The PDK used here is ASAP7 with modified .lib files: the timing, capacitance and power values were changed, while the .lef, .gds and wire RC files are unchanged. All results below are for the modified .lib, and differ from what the original PDK gives.

**config.mk**
```make
export PLATFORM = asap7
export DESIGN_NAME = dct_4pt_flat
export DESIGN_NICKNAME = d
export VERILOG_FILES = /design/src/rtl/dct_4pt_pkg.sv /design/src/rtl/dct_4pt_if.sv /design/src/rtl/dct_4pt_inv.sv /design/src/rtl/dct_4pt.sv /design/src/flat_wrapper.sv
export SDC_FILE = /design/constraint.sdc
export NUM_CORES = 1
export LEC_CHECK = 0
export BUFFER_PORTS_ARGS = -buffer_cell BUFx2_ASAP7_75t_R
export CAP_MARGIN = 20
export CELL_PAD_IN_SITES_DETAIL_PLACEMENT = 1
export CELL_PAD_IN_SITES_GLOBAL_PLACEMENT = 1
export CORE_ASPECT_RATIO = 0.7
export CORE_UTILIZATION = 45
export CORNER = TC
export CTS_BUF_LIST = BUFx8_ASAP7_75t_R
export DETAILED_ROUTE_END_ITERATION = 8
export GPL_ROUTABILITY_DRIVEN = 0
export PLACE_DENSITY_LB_ADDON = 0.1
export REMOVE_ABC_BUFFERS = 1
export SLEW_MARGIN = 20
export SYNTH_ARGS = -nofsm -noshare
export SYNTH_HDL_FRONTEND = slang
export SYNTH_SLANG_ARGS = --single-unit
export TC_NLDM_LIB_FILES = /design/modified/asap7sc7p5t_AO_RVT_TT_nldm_211120.lib /design/modified/asap7sc7p5t_INVBUF_RVT_TT_nldm_220122.lib /design/modified/asap7sc7p5t_OA_RVT_TT_nldm_211120.lib /design/modified/asap7sc7p5t_SIMPLE_RVT_TT_nldm_211120.lib /design/modified/asap7sc7p5t_SEQ_RVT_TT_nldm_220123.lib
```
**constraint.sdc**
```tcl
# times in ps, capacitances in fF
create_clock -name clk_i -period 2080 [get_ports clk_i]
set_clock_uncertainty 5 [all_clocks]
set_input_delay 312 -clock clk_i [delete_from_list [all_inputs] [get_ports clk_i]]
set_output_delay 312 -clock clk_i [all_outputs]
set_load 1 [all_outputs]
```
**src/rtl/dct_4pt_pkg.sv**
```systemverilog
// dct_pkg: shared sample/coefficient types, transform constants and output saturation
package dct_pkg;
  typedef logic signed [7:0] sample_t;
  typedef logic signed [9:0] coef_t;
  localparam logic signed [19:0] C1 = 20'sd167;
  localparam logic signed [19:0] C3 = 20'sd69;
  localparam logic signed [19:0] K0 = 20'sd32;
  localparam logic signed [19:0] K1 = 20'sd42;
  localparam logic signed [19:0] K3 = 20'sd17;
  localparam logic signed [19:0] RND = 20'sd64;
  localparam int SH = 7;
  function automatic sample_t sat8(input logic signed [19:0] v);
    return v > 20'sd127 ? sample_t'(8'h7f) : v < -20'sd128 ? sample_t'(8'h80) : sample_t'(v);
  endfunction
endpackage

```
**src/rtl/dct_4pt_if.sv**
```systemverilog
// dct_4pt_if: sample row in, forward coefficients and reconstructed row out
interface dct_4pt_if;
  import dct_pkg::*;
  logic    valid_i;
  sample_t dt_i [4];
  logic    dir_valid_o;
  coef_t   dt_dir_o [4];
  logic    inv_valid_o;
  sample_t dt_inv_o [4];
  modport master (output valid_i, dt_i, input dir_valid_o, dt_dir_o, inv_valid_o, dt_inv_o);
  modport slave (input valid_i, dt_i, output dir_valid_o, dt_dir_o, inv_valid_o, dt_inv_o);
endinterface

```
**src/rtl/dct_4pt_inv.sv**
```systemverilog
// dct_4pt_inv: combinational 4-point inverse DCT butterfly with 8-bit saturation
module dct_4pt_inv
  import dct_pkg::*;
(
  input  coef_t   y [4],
  output sample_t x [4]
);
  logic signed [19:0] e, f, g, h;
  // even/odd recombination, rounded back to the sample scale and clipped
  always_comb begin
    e = 20'(y[0]) + 20'(y[2]);
    f = 20'(y[0]) - 20'(y[2]);
    g = K1 * 20'(y[1]) + K3 * 20'(y[3]);
    h = K3 * 20'(y[1]) - K1 * 20'(y[3]);
    x[0] = sat8((K0 * e + g + RND) >>> SH);
    x[1] = sat8((K0 * f + h + RND) >>> SH);
    x[2] = sat8((K0 * f - h + RND) >>> SH);
    x[3] = sat8((K0 * e - g + RND) >>> SH);
  end
endmodule

```
**src/rtl/dct_4pt.sv**
```systemverilog
// dct_4pt: pipelined 4-point DCT-II with optional inverse round-trip stage (enabled by DCT_INV_EN)
module dct_4pt
  import dct_pkg::*;
(
  input logic       clk_i,
  input logic       rst_ni,
  dct_4pt_if.slave  bus
);
  logic signed [8:0] a, b, c, d;
  coef_t y [4];
  // forward butterfly; Y0/Y2 are exact, odd terms use Q7 rotation with rounding
  always_comb begin
    a = 9'(bus.dt_i[0]) + 9'(bus.dt_i[3]);
    b = 9'(bus.dt_i[1]) + 9'(bus.dt_i[2]);
    c = 9'(bus.dt_i[0]) - 9'(bus.dt_i[3]);
    d = 9'(bus.dt_i[1]) - 9'(bus.dt_i[2]);
    y[0] = 10'(a) + 10'(b);
    y[2] = 10'(a) - 10'(b);
    y[1] = coef_t'((C1 * 20'(c) + C3 * 20'(d) + RND) >>> SH);
    y[3] = coef_t'((C3 * 20'(c) - C1 * 20'(d) + RND) >>> SH);
  end
  // coefficient register: loads on valid rows, holds otherwise
  always_ff @(posedge clk_i or negedge rst_ni)
    if (!rst_ni) begin
      bus.dir_valid_o <= 1'b0;
      bus.dt_dir_o <= '{default: '0};
    end else begin
      bus.dir_valid_o <= bus.valid_i;
      if (bus.valid_i) bus.dt_dir_o <= y;
    end
`ifdef DCT_INV_EN
  sample_t xr [4];
  dct_4pt_inv u_inv (.y(bus.dt_dir_o), .x(xr));
  // reconstruction register: loads when fresh coefficients are present
  always_ff @(posedge clk_i or negedge rst_ni)
    if (!rst_ni) begin
      bus.inv_valid_o <= 1'b0;
      bus.dt_inv_o <= '{default: '0};
    end else begin
      bus.inv_valid_o <= bus.dir_valid_o;
      if (bus.dir_valid_o) bus.dt_inv_o <= xr;
    end
`else
  // inverse stage absent: reconstruction outputs are held at zero
  always_comb begin
    bus.inv_valid_o = 1'b0;
    for (int k = 0; k < 4; k++) bus.dt_inv_o[k] = '0;
  end
`endif
endmodule

```
**src/flat_wrapper.sv**
```systemverilog
// flat-port wrapper written by rule: the top's interface ports become plain ports
module dct_4pt_flat import dct_pkg::*;
  (clk_i, rst_ni, bus_valid_i, bus_dt_i, bus_dir_valid_o, bus_dt_dir_o, bus_inv_valid_o, bus_dt_inv_o);
  dct_4pt_if bus_i ();
  input logic clk_i;
  input logic rst_ni;
  input wire logic [$bits(bus_i.valid_i)-1:0] bus_valid_i;
  input wire logic [$bits(bus_i.dt_i)-1:0] bus_dt_i;
  output wire logic [$bits(bus_i.dir_valid_o)-1:0] bus_dir_valid_o;
  output wire logic [$bits(bus_i.dt_dir_o)-1:0] bus_dt_dir_o;
  output wire logic [$bits(bus_i.inv_valid_o)-1:0] bus_inv_valid_o;
  output wire logic [$bits(bus_i.dt_inv_o)-1:0] bus_dt_inv_o;
  assign bus_i.valid_i = bus_valid_i;
  assign bus_i.dt_i = {>>{bus_dt_i}};
  assign bus_dir_valid_o = bus_i.dir_valid_o;
  assign bus_dt_dir_o = {>>{bus_i.dt_dir_o}};
  assign bus_inv_valid_o = bus_i.inv_valid_o;
  assign bus_dt_inv_o = {>>{bus_i.dt_inv_o}};
  dct_4pt u_core (.clk_i(clk_i), .rst_ni(rst_ni), .bus(bus_i));
endmodule
```
**asap7_excerpts/config.mk**
```make
# Excerpt of asap7/config.mk
# The design's config.mk overrides what is set with ?=.
export DONT_USE_CELLS          = *x1p*_ASAP7* *xp*_ASAP7*
export DONT_USE_CELLS          += SDF* ICG*
export PLACE_DENSITY ?= 0.60
export MIN_ROUTING_LAYER       ?= M2
export MIN_CLK_ROUTING_LAYER   ?= M4
export MAX_ROUTING_LAYER       ?= M7
```
**asap7_excerpts/tech.lef**
```lef
# Excerpt of asap7/lef/asap7_tech_1x_201209.lef
LAYER M1
  TYPE ROUTING ;
  DIRECTION VERTICAL ;
  PITCH 0.036 ;
  WIDTH 0.018 ;
END M1
LAYER M2
  TYPE ROUTING ;
  DIRECTION HORIZONTAL ;
  WIDTH 0.018 ;
  PITCH 0.045 0.036 ;
END M2
LAYER M3
  TYPE ROUTING ;
  DIRECTION VERTICAL ;
  PITCH 0.036 ;
  WIDTH 0.018 ;
END M3
LAYER M4
  TYPE ROUTING ;
  DIRECTION HORIZONTAL ;
  PITCH 0.048 ;
  WIDTH 0.024 ;
END M4
LAYER M5
  TYPE ROUTING ;
  DIRECTION VERTICAL ;
  PITCH 0.048 ;
  WIDTH 0.024 ;
END M5
LAYER M6
  TYPE ROUTING ;
  DIRECTION HORIZONTAL ;
  PITCH 0.064 ;
  WIDTH 0.032 ;
END M6
LAYER M7
  TYPE ROUTING ;
  DIRECTION VERTICAL ;
  PITCH 0.064 ;
  WIDTH 0.032 ;
  TYPE ROUTING ;
  DIRECTION VERTICAL ;
END M7
# Excerpt of asap7/lef/asap7sc7p5t_28_R_1x_220121a.lef
SITE asap7sc7p5t
  CLASS CORE ;
  SIZE 0.054 BY 0.270 ;
END asap7sc7p5t
```
**asap7_excerpts/setRC.tcl**
```tcl
# Excerpt of asap7/setRC.tcl
# kohm/um and fF/um, for estimates until the routed wires are extracted.
set_layer_rc -layer M2 -resistance 4.62311E-02 -capacitance 1.84542E-01
set_layer_rc -layer M3 -resistance 3.63251E-02 -capacitance 1.53955E-01
set_layer_rc -layer M4 -resistance 2.03083E-02 -capacitance 1.89434E-01
set_layer_rc -layer M5 -resistance 1.93005E-02 -capacitance 1.71593E-01
set_layer_rc -layer M6 -resistance 1.18619E-02 -capacitance 1.76146E-01
set_layer_rc -layer M7 -resistance 1.25311E-02 -capacitance 1.47030E-01
set_wire_rc -signal -resistance 3.23151E-02 -capacitance 1.73323E-01
set_wire_rc -clock -resistance 5.13971E-02 -capacitance 1.44549E-01
```
**asap7_excerpts/modified/cells.lib**
```liberty
/* modified .lib (not the original values) */
/* An excerpt, not the whole library; the values are the modified ones that the flow read. Cells:
   for some kinds of gate, the type with the most instances after synthesis. Some cells of the worst
   setup path after layout are included. Some of that path's arcs have their delay table, with only
   the index points near the path's slews and loads. Where several tables fit an arc's edges, the
   slowest sets its delay; tables that set no delay on this path are left out. Further tables are
   examples, with their first few index points only. Units and nominal conditions, the same in each
   file, are given once. Other cells, attributes and tables are omitted. */
/* /design/modified/asap7sc7p5t_AO_RVT_TT_nldm_211120.lib (modified) */
library (asap7sc7p5t_AO_RVT_TT_nldm_211120) {
  delay_model : table_lookup;
  capacitive_load_unit (1,ff);
  leakage_power_unit : "1pW";
  time_unit : "1ps";
  voltage_unit : "1V";
  input_threshold_pct_fall : 50;
  input_threshold_pct_rise : 50;
  nom_voltage : 0.7;
  output_threshold_pct_fall : 50;
  output_threshold_pct_rise : 50;
  slew_lower_threshold_pct_fall : 10;
  slew_lower_threshold_pct_rise : 10;
  slew_upper_threshold_pct_fall : 90;
  slew_upper_threshold_pct_rise : 90;
  lu_table_template (delay_template_7x7_x1) {
    variable_1 : input_net_transition;
    variable_2 : total_output_net_capacitance;
  }
  cell (AO21x1_ASAP7_75t_R) {
    area : 0.08748;
    leakage_power () {
      value : 88.5731;
    }
    pin (Y) {
      direction : output;
      function : "(A1 * A2) + (B)";
      max_capacitance : 46.08;
      timing () {
        related_pin : "A1";
        timing_sense : positive_unate;
        timing_type : combinational;
        cell_rise (delay_template_7x7_x1) {
          index_1 ("5, 10");
          index_2 ("0.72, 1.44, 2.88");
          values ( \
            "13.7994, 16.5078, 21.4294", \
            "14.7163, 17.4234, 22.3405" \
          );
        }
      }
    }
    pin (A1) {
      direction : input;
      capacitance : 0.628308;
    }
    pin (A2) {
      direction : input;
      capacitance : 0.644123;
    }
    pin (B) {
      direction : input;
      capacitance : 0.644933;
    }
  }
}
/* /design/modified/asap7sc7p5t_INVBUF_RVT_TT_nldm_220122.lib (modified) */
library (asap7sc7p5t_INVBUF_RVT_TT_nldm_211120) {
  lu_table_template (delay_template_7x7_x1) {
    variable_1 : input_net_transition;
    variable_2 : total_output_net_capacitance;
  }
  cell (BUFx2_ASAP7_75t_R) {
    area : 0.0729;
    leakage_power () {
      value : 69.5773;
    }
    pin (Y) {
      direction : output;
      function : "A";
      max_capacitance : 92.16;
      timing () {
        related_pin : "A";
        timing_sense : positive_unate;
        timing_type : combinational;
        cell_fall (delay_template_7x7_x1) {
          index_1 ("5, 10");
          index_2 ("1.44, 2.88, 5.76");
          values ( \
            "22.9016, 26.6819, 33.2078", \
            "24.9913, 28.7986, 35.3252" \
          );
        }
      }
    }
    pin (A) {
      direction : input;
      capacitance : 0.571679;
    }
  }
  cell (INVx1_ASAP7_75t_R) {
    area : 0.04374;
    leakage_power () {
      value : 51.6704;
    }
    pin (Y) {
      direction : output;
      function : "!A";
      max_capacitance : 46.08;
      timing () {
        related_pin : "A";
        timing_sense : negative_unate;
        timing_type : combinational;
        cell_rise (delay_template_7x7_x1) {
          index_1 ("10, 20, 40");
          index_2 ("2.88, 5.76, 11.52, 23.04");
          values ( \
            "18.1785, 30.1749, 54.0136, 101.613", \
            "22.2228, 34.0804, 57.7939, 105.531", \
            "29.6479, 41.96, 65.6386, 113.188" \
          );
        }
      }
    }
    pin (A) {
      direction : input;
      capacitance : 0.694319;
    }
  }
}
/* /design/modified/asap7sc7p5t_OA_RVT_TT_nldm_211120.lib (modified) */
library (asap7sc7p5t_OA_RVT_TT_nldm_211120) {
  lu_table_template (delay_template_7x7_x1) {
    variable_1 : input_net_transition;
    variable_2 : total_output_net_capacitance;
  }
  cell (OA21x2_ASAP7_75t_R) {
    area : 0.10206;
    leakage_power () {
      value : 145.814;
    }
    pin (Y) {
      direction : output;
      function : "(A1 * B) + (A2 * B)";
      max_capacitance : 92.16;
      timing () {
        related_pin : "A2";
        timing_sense : positive_unate;
        timing_type : combinational;
        cell_rise (delay_template_7x7_x1) {
          index_1 ("10, 20, 40");
          index_2 ("1.44, 2.88");
          values ( \
            "23.9352, 27.9396", \
            "27.3388, 31.3799", \
            "33.1991, 37.2955" \
          );
        }
      }
    }
    pin (A1) {
      direction : input;
      capacitance : 0.665621;
    }
    pin (A2) {
      direction : input;
      capacitance : 0.701869;
    }
    pin (B) {
      direction : input;
      capacitance : 0.687185;
    }
  }
}
/* /design/modified/asap7sc7p5t_SIMPLE_RVT_TT_nldm_211120.lib (modified) */
library (asap7sc7p5t_SIMPLE_RVT_TT_nldm_211120) {
  lu_table_template (delay_template_7x7_x1) {
    variable_1 : input_net_transition;
    variable_2 : total_output_net_capacitance;
  }
  power_lut_template (power_template_7x7_x1) {
    variable_1 : input_transition_time;
    variable_2 : total_output_net_capacitance;
  }
  cell (AND2x2_ASAP7_75t_R) {
    area : 0.08748;
    leakage_power () {
      value : 133.31;
    }
    pin (Y) {
      direction : output;
      function : "(A * B)";
      max_capacitance : 92.16;
      timing () {
        related_pin : "A";
        timing_sense : positive_unate;
        timing_type : combinational;
        cell_fall (delay_template_7x7_x1) {
          index_1 ("40, 80, 160");
          index_2 ("5.76, 11.52, 23.04");
          values ( \
            "27.1957, 33.7384, 46.3993", \
            "34.1955, 40.8234, 53.4763", \
            "44.0605, 50.7766, 63.4965" \
          );
        }
      }
    }
    pin (A) {
      direction : input;
      capacitance : 0.720156;
    }
    pin (B) {
      direction : input;
      capacitance : 0.78422;
    }
  }
  cell (FAx1_ASAP7_75t_R) {
    area : 0.20412;
    leakage_power () {
      value : 212.189;
    }
    pin (CON) {
      direction : output;
      function : "(!A * !B) + (!A * !CI) + (!B * !CI)";
      max_capacitance : 46.08;
      timing () {
        related_pin : "B";
        timing_sense : negative_unate;
        timing_type : combinational;
        when : "(!A * CI)";
        cell_rise (delay_template_7x7_x1) {
          index_1 ("20, 40");
          index_2 ("5.76, 11.52");
          values ( \
            "43.6013, 73.6464", \
            "47.8795, 77.7113" \
          );
        }
      }
      internal_power () {
        related_pin : "CI";
        when : "(!A * B)";
        rise_power (power_template_7x7_x1) {
          index_1 ("5, 10");
          index_2 ("0.72, 1.44, 2.88");
          values ( \
            "0.117969, 0.118427, 0.118861", \
            "0.117135, 0.117538, 0.118072" \
          );
        }
      }
    }
    pin (SN) {
      direction : output;
      function : "(A * B * !CI) + (A * !B * CI) + (!A * B * CI) + (!A * !B * !CI)";
      max_capacitance : 46.08;
    }
    pin (A) {
      direction : input;
      capacitance : 2.11927;
    }
    pin (B) {
      direction : input;
      capacitance : 2.31618;
    }
    pin (CI) {
      direction : input;
      capacitance : 1.73357;
    }
  }
  cell (NAND2x1_ASAP7_75t_R) {
    area : 0.08748;
    leakage_power () {
      value : 62.9525;
    }
    pin (Y) {
      direction : output;
      function : "(!A) + (!B)";
      max_capacitance : 46.08;
      timing () {
        related_pin : "A";
        timing_sense : negative_unate;
        timing_type : combinational;
        cell_rise (delay_template_7x7_x1) {
          index_1 ("5, 10, 20");
          index_2 ("0.72, 1.44");
          values ( \
            "7.57528, 9.73915", \
            "8.82752, 11.0624", \
            "11.498, 13.6908" \
          );
        }
      }
    }
    pin (A) {
      direction : input;
      capacitance : 1.0595;
    }
    pin (B) {
      direction : input;
      capacitance : 1.05965;
    }
  }
  cell (NOR2x1_ASAP7_75t_R) {
    area : 0.08748;
    leakage_power () {
      value : 72.2153;
    }
    pin (Y) {
      direction : output;
      function : "(!A * !B)";
      max_capacitance : 46.08;
      timing () {
        related_pin : "A";
        timing_sense : negative_unate;
        timing_type : combinational;
        cell_rise (delay_template_7x7_x1) {
          index_1 ("10, 20, 40");
          index_2 ("5.76, 11.52, 23.04");
          values ( \
            "26.8486, 46.3456, 85.2969", \
            "29.3086, 48.8438, 87.8091", \
            "34.021, 53.6024, 92.4775" \
          );
        }
      }
    }
    pin (A) {
      direction : input;
      capacitance : 1.49203;
    }
    pin (B) {
      direction : input;
      capacitance : 1.5156;
    }
  }
  cell (OR2x2_ASAP7_75t_R) {
    area : 0.08748;
    leakage_power () {
      value : 81.1004;
    }
    pin (Y) {
      direction : output;
      function : "(A) + (B)";
      max_capacitance : 92.16;
      timing () {
        related_pin : "A";
        timing_sense : positive_unate;
        timing_type : combinational;
        cell_rise (delay_template_7x7_x1) {
          index_1 ("5, 10");
          index_2 ("1.44, 2.88, 5.76");
          values ( \
            "12.1486, 14.3638, 18.3265", \
            "13.3069, 15.5326, 19.4971" \
          );
        }
      }
    }
    pin (A) {
      direction : input;
      capacitance : 0.592859;
    }
    pin (B) {
      direction : input;
      capacitance : 0.609294;
    }
  }
  cell (TIEHIx1_ASAP7_75t_R) {
    area : 0.04374;
    leakage_power () {
      value : 0.482258;
    }
    pin (H) {
      direction : output;
      function : "1";
    }
  }
  cell (XNOR2x2_ASAP7_75t_R) {
    area : 0.16038;
    leakage_power () {
      value : 141.922;
    }
    pin (Y) {
      direction : output;
      function : "(A * B) + (!A * !B)";
      max_capacitance : 92.16;
      timing () {
        related_pin : "A";
        timing_sense : negative_unate;
        timing_type : combinational;
        when : "!B";
        cell_rise (delay_template_7x7_x1) {
          index_1 ("5, 10");
          index_2 ("1.44, 2.88");
          values ( \
            "31.8271, 35.4769", \
            "33.3036, 36.9437" \
          );
        }
      }
      internal_power () {
        related_pin : "B";
        when : "!A";
        rise_power (power_template_7x7_x1) {
          index_1 ("5, 10, 20");
          index_2 ("1.44, 2.88");
          values ( \
            "0.308505, 0.313443", \
            "0.306011, 0.310744", \
            "0.302338, 0.307071" \
          );
        }
      }
    }
    pin (A) {
      direction : input;
      capacitance : 1.36172;
    }
    pin (B) {
      direction : input;
      capacitance : 1.31649;
    }
  }
}
/* /design/modified/asap7sc7p5t_SEQ_RVT_TT_nldm_220123.lib (modified) */
library (asap7sc7p5t_SEQ_RVT_TT_nldm_220123) {
  lu_table_template (delay_template_7x7) {
    variable_1 : input_net_transition;
    variable_2 : total_output_net_capacitance;
  }
  power_lut_template (passive_power_template_7x1) {
    variable_1 : input_transition_time;
  }
  cell (DFFASRHQNx1_ASAP7_75t_R) {
    area : 0.37908;
    leakage_power () {
      value : 187.561;
    }
    pin (QN) {
      direction : output;
      function : "IQN";
      max_capacitance : 46.08;
      timing () {
        related_pin : "CLK";
        timing_sense : non_unate;
        timing_type : rising_edge;
        cell_rise (delay_template_7x7) {
          index_1 ("5, 10");
          index_2 ("0.72, 1.44, 2.88");
          values ( \
            "49.7474, 54.7784, 63.0516", \
            "51.4204, 56.4497, 64.7285" \
          );
        }
      }
    }
    pin (CLK) {
      direction : input;
      capacitance : 0.578624;
      internal_power () {
        when : "(!D * !RESETN * !SETN * !QN)";
        rise_power (passive_power_template_7x1) {
          index_1 ("5, 10, 20");
          values ( \
            "0.19492, 0.192799, 0.189236" \
          );
        }
      }
    }
    pin (D) {
      direction : input;
      capacitance : 0.702099;
    }
    pin (RESETN) {
      direction : input;
      capacitance : 0.924737;
    }
    pin (SETN) {
      direction : input;
      capacitance : 1.34931;
    }
    ff (IQN,IQNN) {
      clear : "!SETN";
      clocked_on : "CLK";
      next_state : "!D";
      preset : "!RESETN";
    }
  }
}
```
(results with the modified .lib)
**Yosys cells after proc, flatten, opt, wreduce, memory -nomap -nowiden**

Index checks and enable logic that the tools add are counted.

- Bits in registers: 41
- Word-level logic and storage cells: 19
- Bits of input ports: 35
- Output and inout bits: 74

- $add $sub $neg: 10
- Multipliers: 4

Operator list:

| operator | number |
|---|---|
| 17-bit by 8-bit adder with 17-bit output, second input constant | 2 |
| 8-bit by 9-bit multiplier with 17-bit output, first input constant | 2 |
| 9-bit by 9-bit multiplier with 17-bit output, first input constant | 2 |
| 8-bit by 8-bit adder with 9-bit output | 2 |
| 8-bit by 8-bit subtractor with 9-bit output | 2 |
| 17-bit adder | 1 |
| 17-bit subtractor | 1 |
| 9-bit by 9-bit adder with 10-bit output | 1 |
| 9-bit by 9-bit subtractor with 10-bit output | 1 |

**Longest topological paths before layout**

- Depth in word-level cells: 4
- Mapped depth: 31
- Gate-level depth less buffers: 29

**Worst setup path before layout**

No wires, ideal clock.

- Kind: input -> register
- Start point: input port bus_dt_i[17]
- End point: register, netlist name u_core.bus.dt_dir_o[9]
- Setup slack: 948.1 ps
- Required time: 2055.2 ps
- Buffers on the path: 2
- Arrival: 1107.0 ps
- Stages: 30
- Setup time: 19.8 ps
- Path through: INVx1 > AO21x1 > OAI21x1 > MAJx2 > MAJx2 > MAJx2 > MAJx2 > MAJx2 > FAx1 > BUFx2 > BUFx2 > XNOR2x2 > XNOR2x2 > FAx1 > INVx1 > FAx1 > INVx1 > FAx1 > INVx1 > FAx1 > MAJx2 > MAJx2 > MAJx2 > MAJx2 > MAJx2 > MAJx2 > MAJx2 > MAJx2 > XNOR2x2 > OA21x2

- Longest elaborated chain between the ends: 4

RTL lines:

| item | RTL line | RTL |
|---|---|---|
| from (decl) | flat_wrapper.sv:8 | `input wire logic [$bits(bus_i.dt_i)-1:0] bus_dt_i;` |
| 8-bit by 8-bit subtractor with 9-bit output | dct_4pt.sv:16 | `d = 9'(bus.dt_i[1]) - 9'(bus.dt_i[2]);` |
| 9-bit by 9-bit multiplier with 17-bit output | dct_4pt.sv:20 | `y[3] = coef_t'((C3 * 20'(c) - C1 * 20'(d) + RND) >>> SH);` |
| 17-bit subtractor | dct_4pt.sv:20 |  |
| 17-bit by 8-bit adder with 17-bit output | dct_4pt.sv:20 |  |

No other way between the ends.
A chain may end at the register's enable or synchronous reset.

**Worst setup path after layout**

- Start point: input port bus_dt_i[17]
- End point: register, netlist name u_core.bus.dt_dir_o[9]

- Longest elaborated chain between the ends: 4

RTL lines:

| item | RTL line |
|---|---|
| 8-bit by 8-bit subtractor with 9-bit output | dct_4pt.sv:16 |
| 9-bit by 9-bit multiplier with 17-bit output | dct_4pt.sv:20 |
| 17-bit subtractor | dct_4pt.sv:20 |
| 17-bit by 8-bit adder with 17-bit output | dct_4pt.sv:20 |

No other way between the ends.

**Cells and area after synthesis, for the excerpt's cell types**

Instances and area:

| cell | number | area of all instances (sq um) |
|---|---|---|
| INVx1 | 199 | 8.704 |
| FAx1 | 113 | 23.066 |
| XNOR2x2 | 111 | 17.802 |
| BUFx2 | 69 | 5.030 |
| AND2x2 | 57 | 4.986 |
| NAND2x1 | 54 | 4.724 |
| OA21x2 | 48 | 4.899 |
| AO21x1 | 41 | 3.587 |
| DFFASRHQNx1 | 40 | 15.163 |
| NOR2x1 | 30 | 2.624 |
| OR2x2 | 21 | 1.837 |
| TIEHIx1 | 1 | 0.044 |
| other types (29) | 186 | 24.130 |
| total | 970 | 116.596 |

**Cell delays on the worst setup path of the routed design**

With extracted wires. A load is pins plus wire; the timer also models wire resistance, so a delay can differ from the table's value at that load.

- Kind: input -> register
- Arrival at the input port: 312.0 ps

Arcs:

| cell | timing arc | transitions | input wire delay (ps) | input transition (ps) | fanout | load (fF) | cell delay (ps) |
|---|---|---|---|---|---|---|---|
| BUFx2 | A->Y | fall->fall | 0.0 | 0.1 | 2 | 2.48 | 23.5 |
| INVx1 | A->Y | fall->rise | 0.2 | 16.5 | 4 | 7.01 | 37.4 |
| FAx1 | B->CON | rise->fall | 0.7 | 70.4 | 2 | 2.32 | 29.9 |
| MAJx2 | A->Y | fall->fall | 0.2 | 34.7 | 1 | 1.33 | 23.2 |
| MAJx2 | C->Y | fall->fall | 0.1 | 8.2 | 2 | 3.04 | 21.1 |
| OA211x2 | B->Y | fall->fall | 0.8 | 12.8 | 2 | 2.70 | 44.9 |
| OA21x2 | A1->Y | fall->fall | 0.1 | 21.7 | 2 | 2.64 | 33.6 |
| NOR2x1 | A->Y | fall->rise | 0.2 | 17.0 | 17 | 21.36 | 79.3 |
| INVx1 | A->Y | rise->fall | 3.3 | 172.5 | 5 | 5.42 | 66.1 |
| AND2x2 | A->Y | fall->fall | 0.2 | 79.9 | 7 | 6.99 | 35.2 |
| XNOR2x2 | B->Y | fall->rise | 0.9 | 21.5 | 1 | 2.39 | 38.7 |
| FAx1 | B->SN | rise->fall | 0.2 | 18.6 | 1 | 0.83 | 28.6 |
| [5 not listed] | -- | -- | -- | -- | -- | -- | -- |
| FAx1 | B->CON | fall->rise | 0.2 | 22.9 | 5 | 5.98 | 44.9 |
| FAx1 | CON->SN | rise->fall | 0.0 | 82.7 | 4 | 4.24 | 32.9 |
| MAJx2 | C->Y | fall->fall | 0.4 | 84.9 | 1 | 1.33 | 30.1 |
| MAJx2 | C->Y | fall->fall | 0.1 | 8.6 | 2 | 2.64 | 20.9 |
| MAJx2 | C->Y | fall->fall | 0.2 | 12.6 | 1 | 1.18 | 19.3 |
| MAJx2 | C->Y | fall->fall | 0.1 | 8.6 | 2 | 2.56 | 20.7 |
| MAJx2 | C->Y | fall->fall | 0.2 | 11.6 | 1 | 1.24 | 19.2 |
| MAJx2 | C->Y | fall->fall | 0.1 | 8.7 | 2 | 2.65 | 20.9 |
| MAJx2 | C->Y | fall->fall | 0.2 | 12.2 | 1 | 1.21 | 19.2 |
| MAJx2 | C->Y | fall->fall | 0.1 | 8.6 | 1 | 1.40 | 18.9 |
| XNOR2x2 | A->Y | fall->rise | 0.1 | 8.6 | 1 | 0.75 | 31.1 |
| OA21x2 | A2->Y | rise->rise | 0.1 | 10.4 | 1 | 0.81 | 22.3 |

- Arrival: 1194.8 ps
- Required time: 2123.9 ps
- Setup slack: 929.1 ps

(results with the modified .lib)
==> flow_summary.json <==
{
  "worstReg2RegEnd": "u_core.bus.dt_dir_o[28]",
  "grt_max_degree": 38,
  "route.detailed.drc": 0,
  "ys_ff_latch": 40,
  "start_util": 0.4597,
  "coreArea_um2": 253.6,
  "hold_class": "reg2reg",
  "wirelength_m2_mm": 1.136,
  "r2r_start": "u_core.bus.dt_dir_o[28]",
  "nFillCells": 1850,
  "seq_area_frac_synth": 0.1300,
  "m4_length_um": 189,
  "final_hold_viol_count": 0,
  "cap_violations": 0,
  "cts_inserted_buffers": 5,
  "fp.dieH_um": 15.47,
  "ff2ff_setup_slack_ps": 1945,
  "relSlewSlack": 0.3050,
  "tightest_slew_ps": 222.4,
  "postCtsSetupRepairBufs": 0,
  "reg2regPathDepth": 2,
  "multiInputGateArea_um2": 87.32,
  "viasPerCell": 6.860,
  "cp.required_ps": 2124,
  "drt_iter0_drc": 235,
  "fin_cells": 1160,
  "synthToLayoutAreaGrowth_pct": 7.115,
  "ctsHoldBuffers": 0,
  "status": "finished, final reports clean",
  "place_inst": 1152,
  "worstSetupEndpoint": "u_core.bus.dt_dir_o[9]",
  "drv_slew": 0,
  "ios": 109,
  "grt_pass1_vias": 7524,
  "drive_above_1_share": 0.4002,
  "avgSynthCellArea_um2": 0.1202,
  "fmax_ghz": 0.8689,
  "clkTransAtPathRegs_ps": 25,
  "routed_wl_mm": 2.433,
  "cts_resized": 0,
  "critPathLaunchType": "input pin",
  "dieArea_um2": 328.5,
  "synth_cell_type_count": 41,
  "clock-sinks": 40,
  "clock_path_buffers": 2,
  "setup_slack_ps": 929.1,
  "arrival_ps": 1195,
  "syn_area_um2": 116.6,
  "seq_area_um2": 15.16,
  "cts_htree_levels": 2,
  "whs_ps": 53.70,
  "grt_setup_unrepaired": "false",
  "final.setup.tns_ps": 0,
  "cp-end-kind": "register",
  "critical_path_class": "in2reg",
  "setup_viol": 0,
  "portBuffers": 75,
  "path_max_fanout": 17,
  "cts_tree": "built",
  "yosysWarningCount": 1,
  "critPathLaunch": "bus_dt_i[17]",
  "synthCells": 970,
  "first_pass_iters": 4,
  "clkLatencyLatePin_ps": 66,
  "pre_cts_slack_ps": 856.1,
  "postRouteAntennaNets": 0,
  "route.m3.wl_mm": 1.040,
  "num_antenna_cells": 0,
  "cts-root-buf": "BUFx8",
  "min_period_over_period": 0.5533,
  "grt_pass1_wl_mm": 3.909,
  "num_rows": 49,
  "drt-wirelength-per-cell_um": 2.097,
  "grt_overflow": 0,
  "dp_hpwl_mm": 2.023,
  "min_period_ps": 1151,
  "track_usage": 0.09234,
  "vias": 7958,
  "fp.dieW_um": 21.24,
  "fin_nets": 1209
}
-- metrics by stage --
stage	instance area, um^2	utilization
after floorplan	114.5	-
after global placement	123.6	0.4872
after detailed placement	123.6	0.4872
after CTS	124.9	0.4924
after global routing	124.9	0.4924
final	124.9	0.4924
-- worst max-delay path, cell delays in order --
cell and delay (ps):
BUFx2 24, INVx1 37, FAx1 30, MAJx2 23, MAJx2 21, OA211x2 45
OA21x2 34, NOR2x1 79, INVx1 66, AND2x2 35, XNOR2x2 39, FAx1 29
INVx1 17, FAx1 29, INVx1 20, FAx1 27, INVx1 19, FAx1 78
MAJx2 30, MAJx2 21, MAJx2 19, MAJx2 21, MAJx2 19, MAJx2 21
MAJx2 19, MAJx2 19, XNOR2x2 31, OA21x2 22
-- cell type report --
cell class                 count  share of cell area
tap                           98             0.02288
clock buffer                   5            0.007004
clock inverter                 3            0.003619
sequential                    40              0.1214
tie                           73             0.02557
inverter                     201             0.07098
multi-input combinational    657              0.6992
timing repair buffer          83             0.04938
-- flip-flops by register name, indices dropped and copies added, names as in the netlist --
name                    flops
u_core.bus.dt_dir_o        39
u_core.bus.dir_valid_o      1
-- placed cells by master, fill, tap and decap left out, types with 6 or more instances in the layout --
cell,synthesis,final
AND2x2,57,57
AND3x1,20,20
AO21x1,41,41
AO32x1,6,6
AOI21x1,8,8
BUFx2,69,75
BUFx3,0,8
DFFASRHQNx1,40,40
FAx1,113,113
INVx1,199,198
MAJx2,37,37
NAND2x1,54,54
NOR2x1,30,30
OA211x2,6,6
OA21x2,48,48
OAI21x1,6,6
OR2x2,21,21
OR3x1,19,19
TIEHIx1,1,40
TIELOx1,1,33
XNOR2x2,111,111
XOR2x2,38,38
-- cells by family after synthesis --
| kind of cell | share of synthesized area |
|---|---|
| buffers and inverters | 0.1203 |
| AND/OR/NAND/NOR | 0.1629 |
| XOR/XNOR | 0.2125 |
| adder cells (fa/ha/maj) | 0.2395 |
| AO/OA/AOI/OAI | 0.1341 |
| flip-flops | 0.1300 |
| other | 0.0007503 |
-- per-layer routing --
| layer | part of all wire | track usage | up-vias |
|---|---|---|---|
| M7 | 0 | 0 | - |
| M6 | 0 | 0 | 0 |
| M5 | 0.027 | 0.01927 | 0 |
| M4 | 0.078 | 0.02464 | 63 |
| M3 | 0.43 | 0.1584 | 377 |
| M2 | 0.47 | 0.2523 | 4719 |
| M1 | - | - | 2799 |
-- how the worst min path moves through the flow --
| stage | endpoint | slack (ps) | cells past startpoint | startpoint |
|---|---|---|---|---|
| 5_1_grt | u_core.bus.dt_dir_o[29] | 55 | 1 | u_core.bus.dt_dir_o[29] |
| 3_5_place_dp | u_core.bus.dt_dir_o[29] | 54 | 1 | u_core.bus.dt_dir_o[29] |
| 3_3_place_gp | u_core.bus.dt_dir_o[29] | 54 | 1 | u_core.bus.dt_dir_o[29] |
| 2_1_floorplan | u_core.bus.dt_dir_o[29] | 52 | 1 | u_core.bus.dt_dir_o[29] |
| 4_1_cts | u_core.bus.dt_dir_o[29] | 54 | 1 | u_core.bus.dt_dir_o[29] |
| 6_report | u_core.bus.dt_dir_o[29] | 54 | 1 | u_core.bus.dt_dir_o[29] |
-- synth_stat cells --
cell type      n  area share
INVx1        199       0.075
FAx1         113        0.20
XNOR2x2      111        0.15
BUFx2         69       0.043
AND2x2        57       0.043
NAND2x1       54       0.041
OA21x2        48       0.042
AO21x1        41       0.031
DFFASRHQNx1   40        0.13
XOR2x2        38       0.052
MAJx2         37       0.042
NOR2x1        30       0.023
OR2x2         21       0.016
AND3x1        20       0.015
OR3x1         19       0.014
AOI21x1        8      0.0080
AO32x1         6      0.0060
OA211x2        6      0.0060
OAI21x1        6      0.0060
AO221x1        5      0.0063
OA22x2         5      0.0063
XNOR2x1        5      0.0075
AO22x1         4      0.0045
OA31x2         4      0.0075
OR4x1          4      0.0035
AND4x1         2      0.0018
AOI211x1       2      0.0030
AOI22x1        2      0.0025
OR5x1          2      0.0020
AND2x4         1      0.0013
AND3x2         1     0.00088
AO211x2        1      0.0020
BUFx6f         1      0.0013
INVx2          1     0.00050
INVx4          1     0.00075
NAND3x1        1      0.0014
NOR3x1         1      0.0014
OA221x2        1      0.0020
OAI22x1        1      0.0013
TIEHIx1        1     0.00038
TIELOx1        1     0.00038
Power is left out: the tool's default activity adds up to more than one toggle a clock period on the data nets, which glitch-free logic cannot reach.
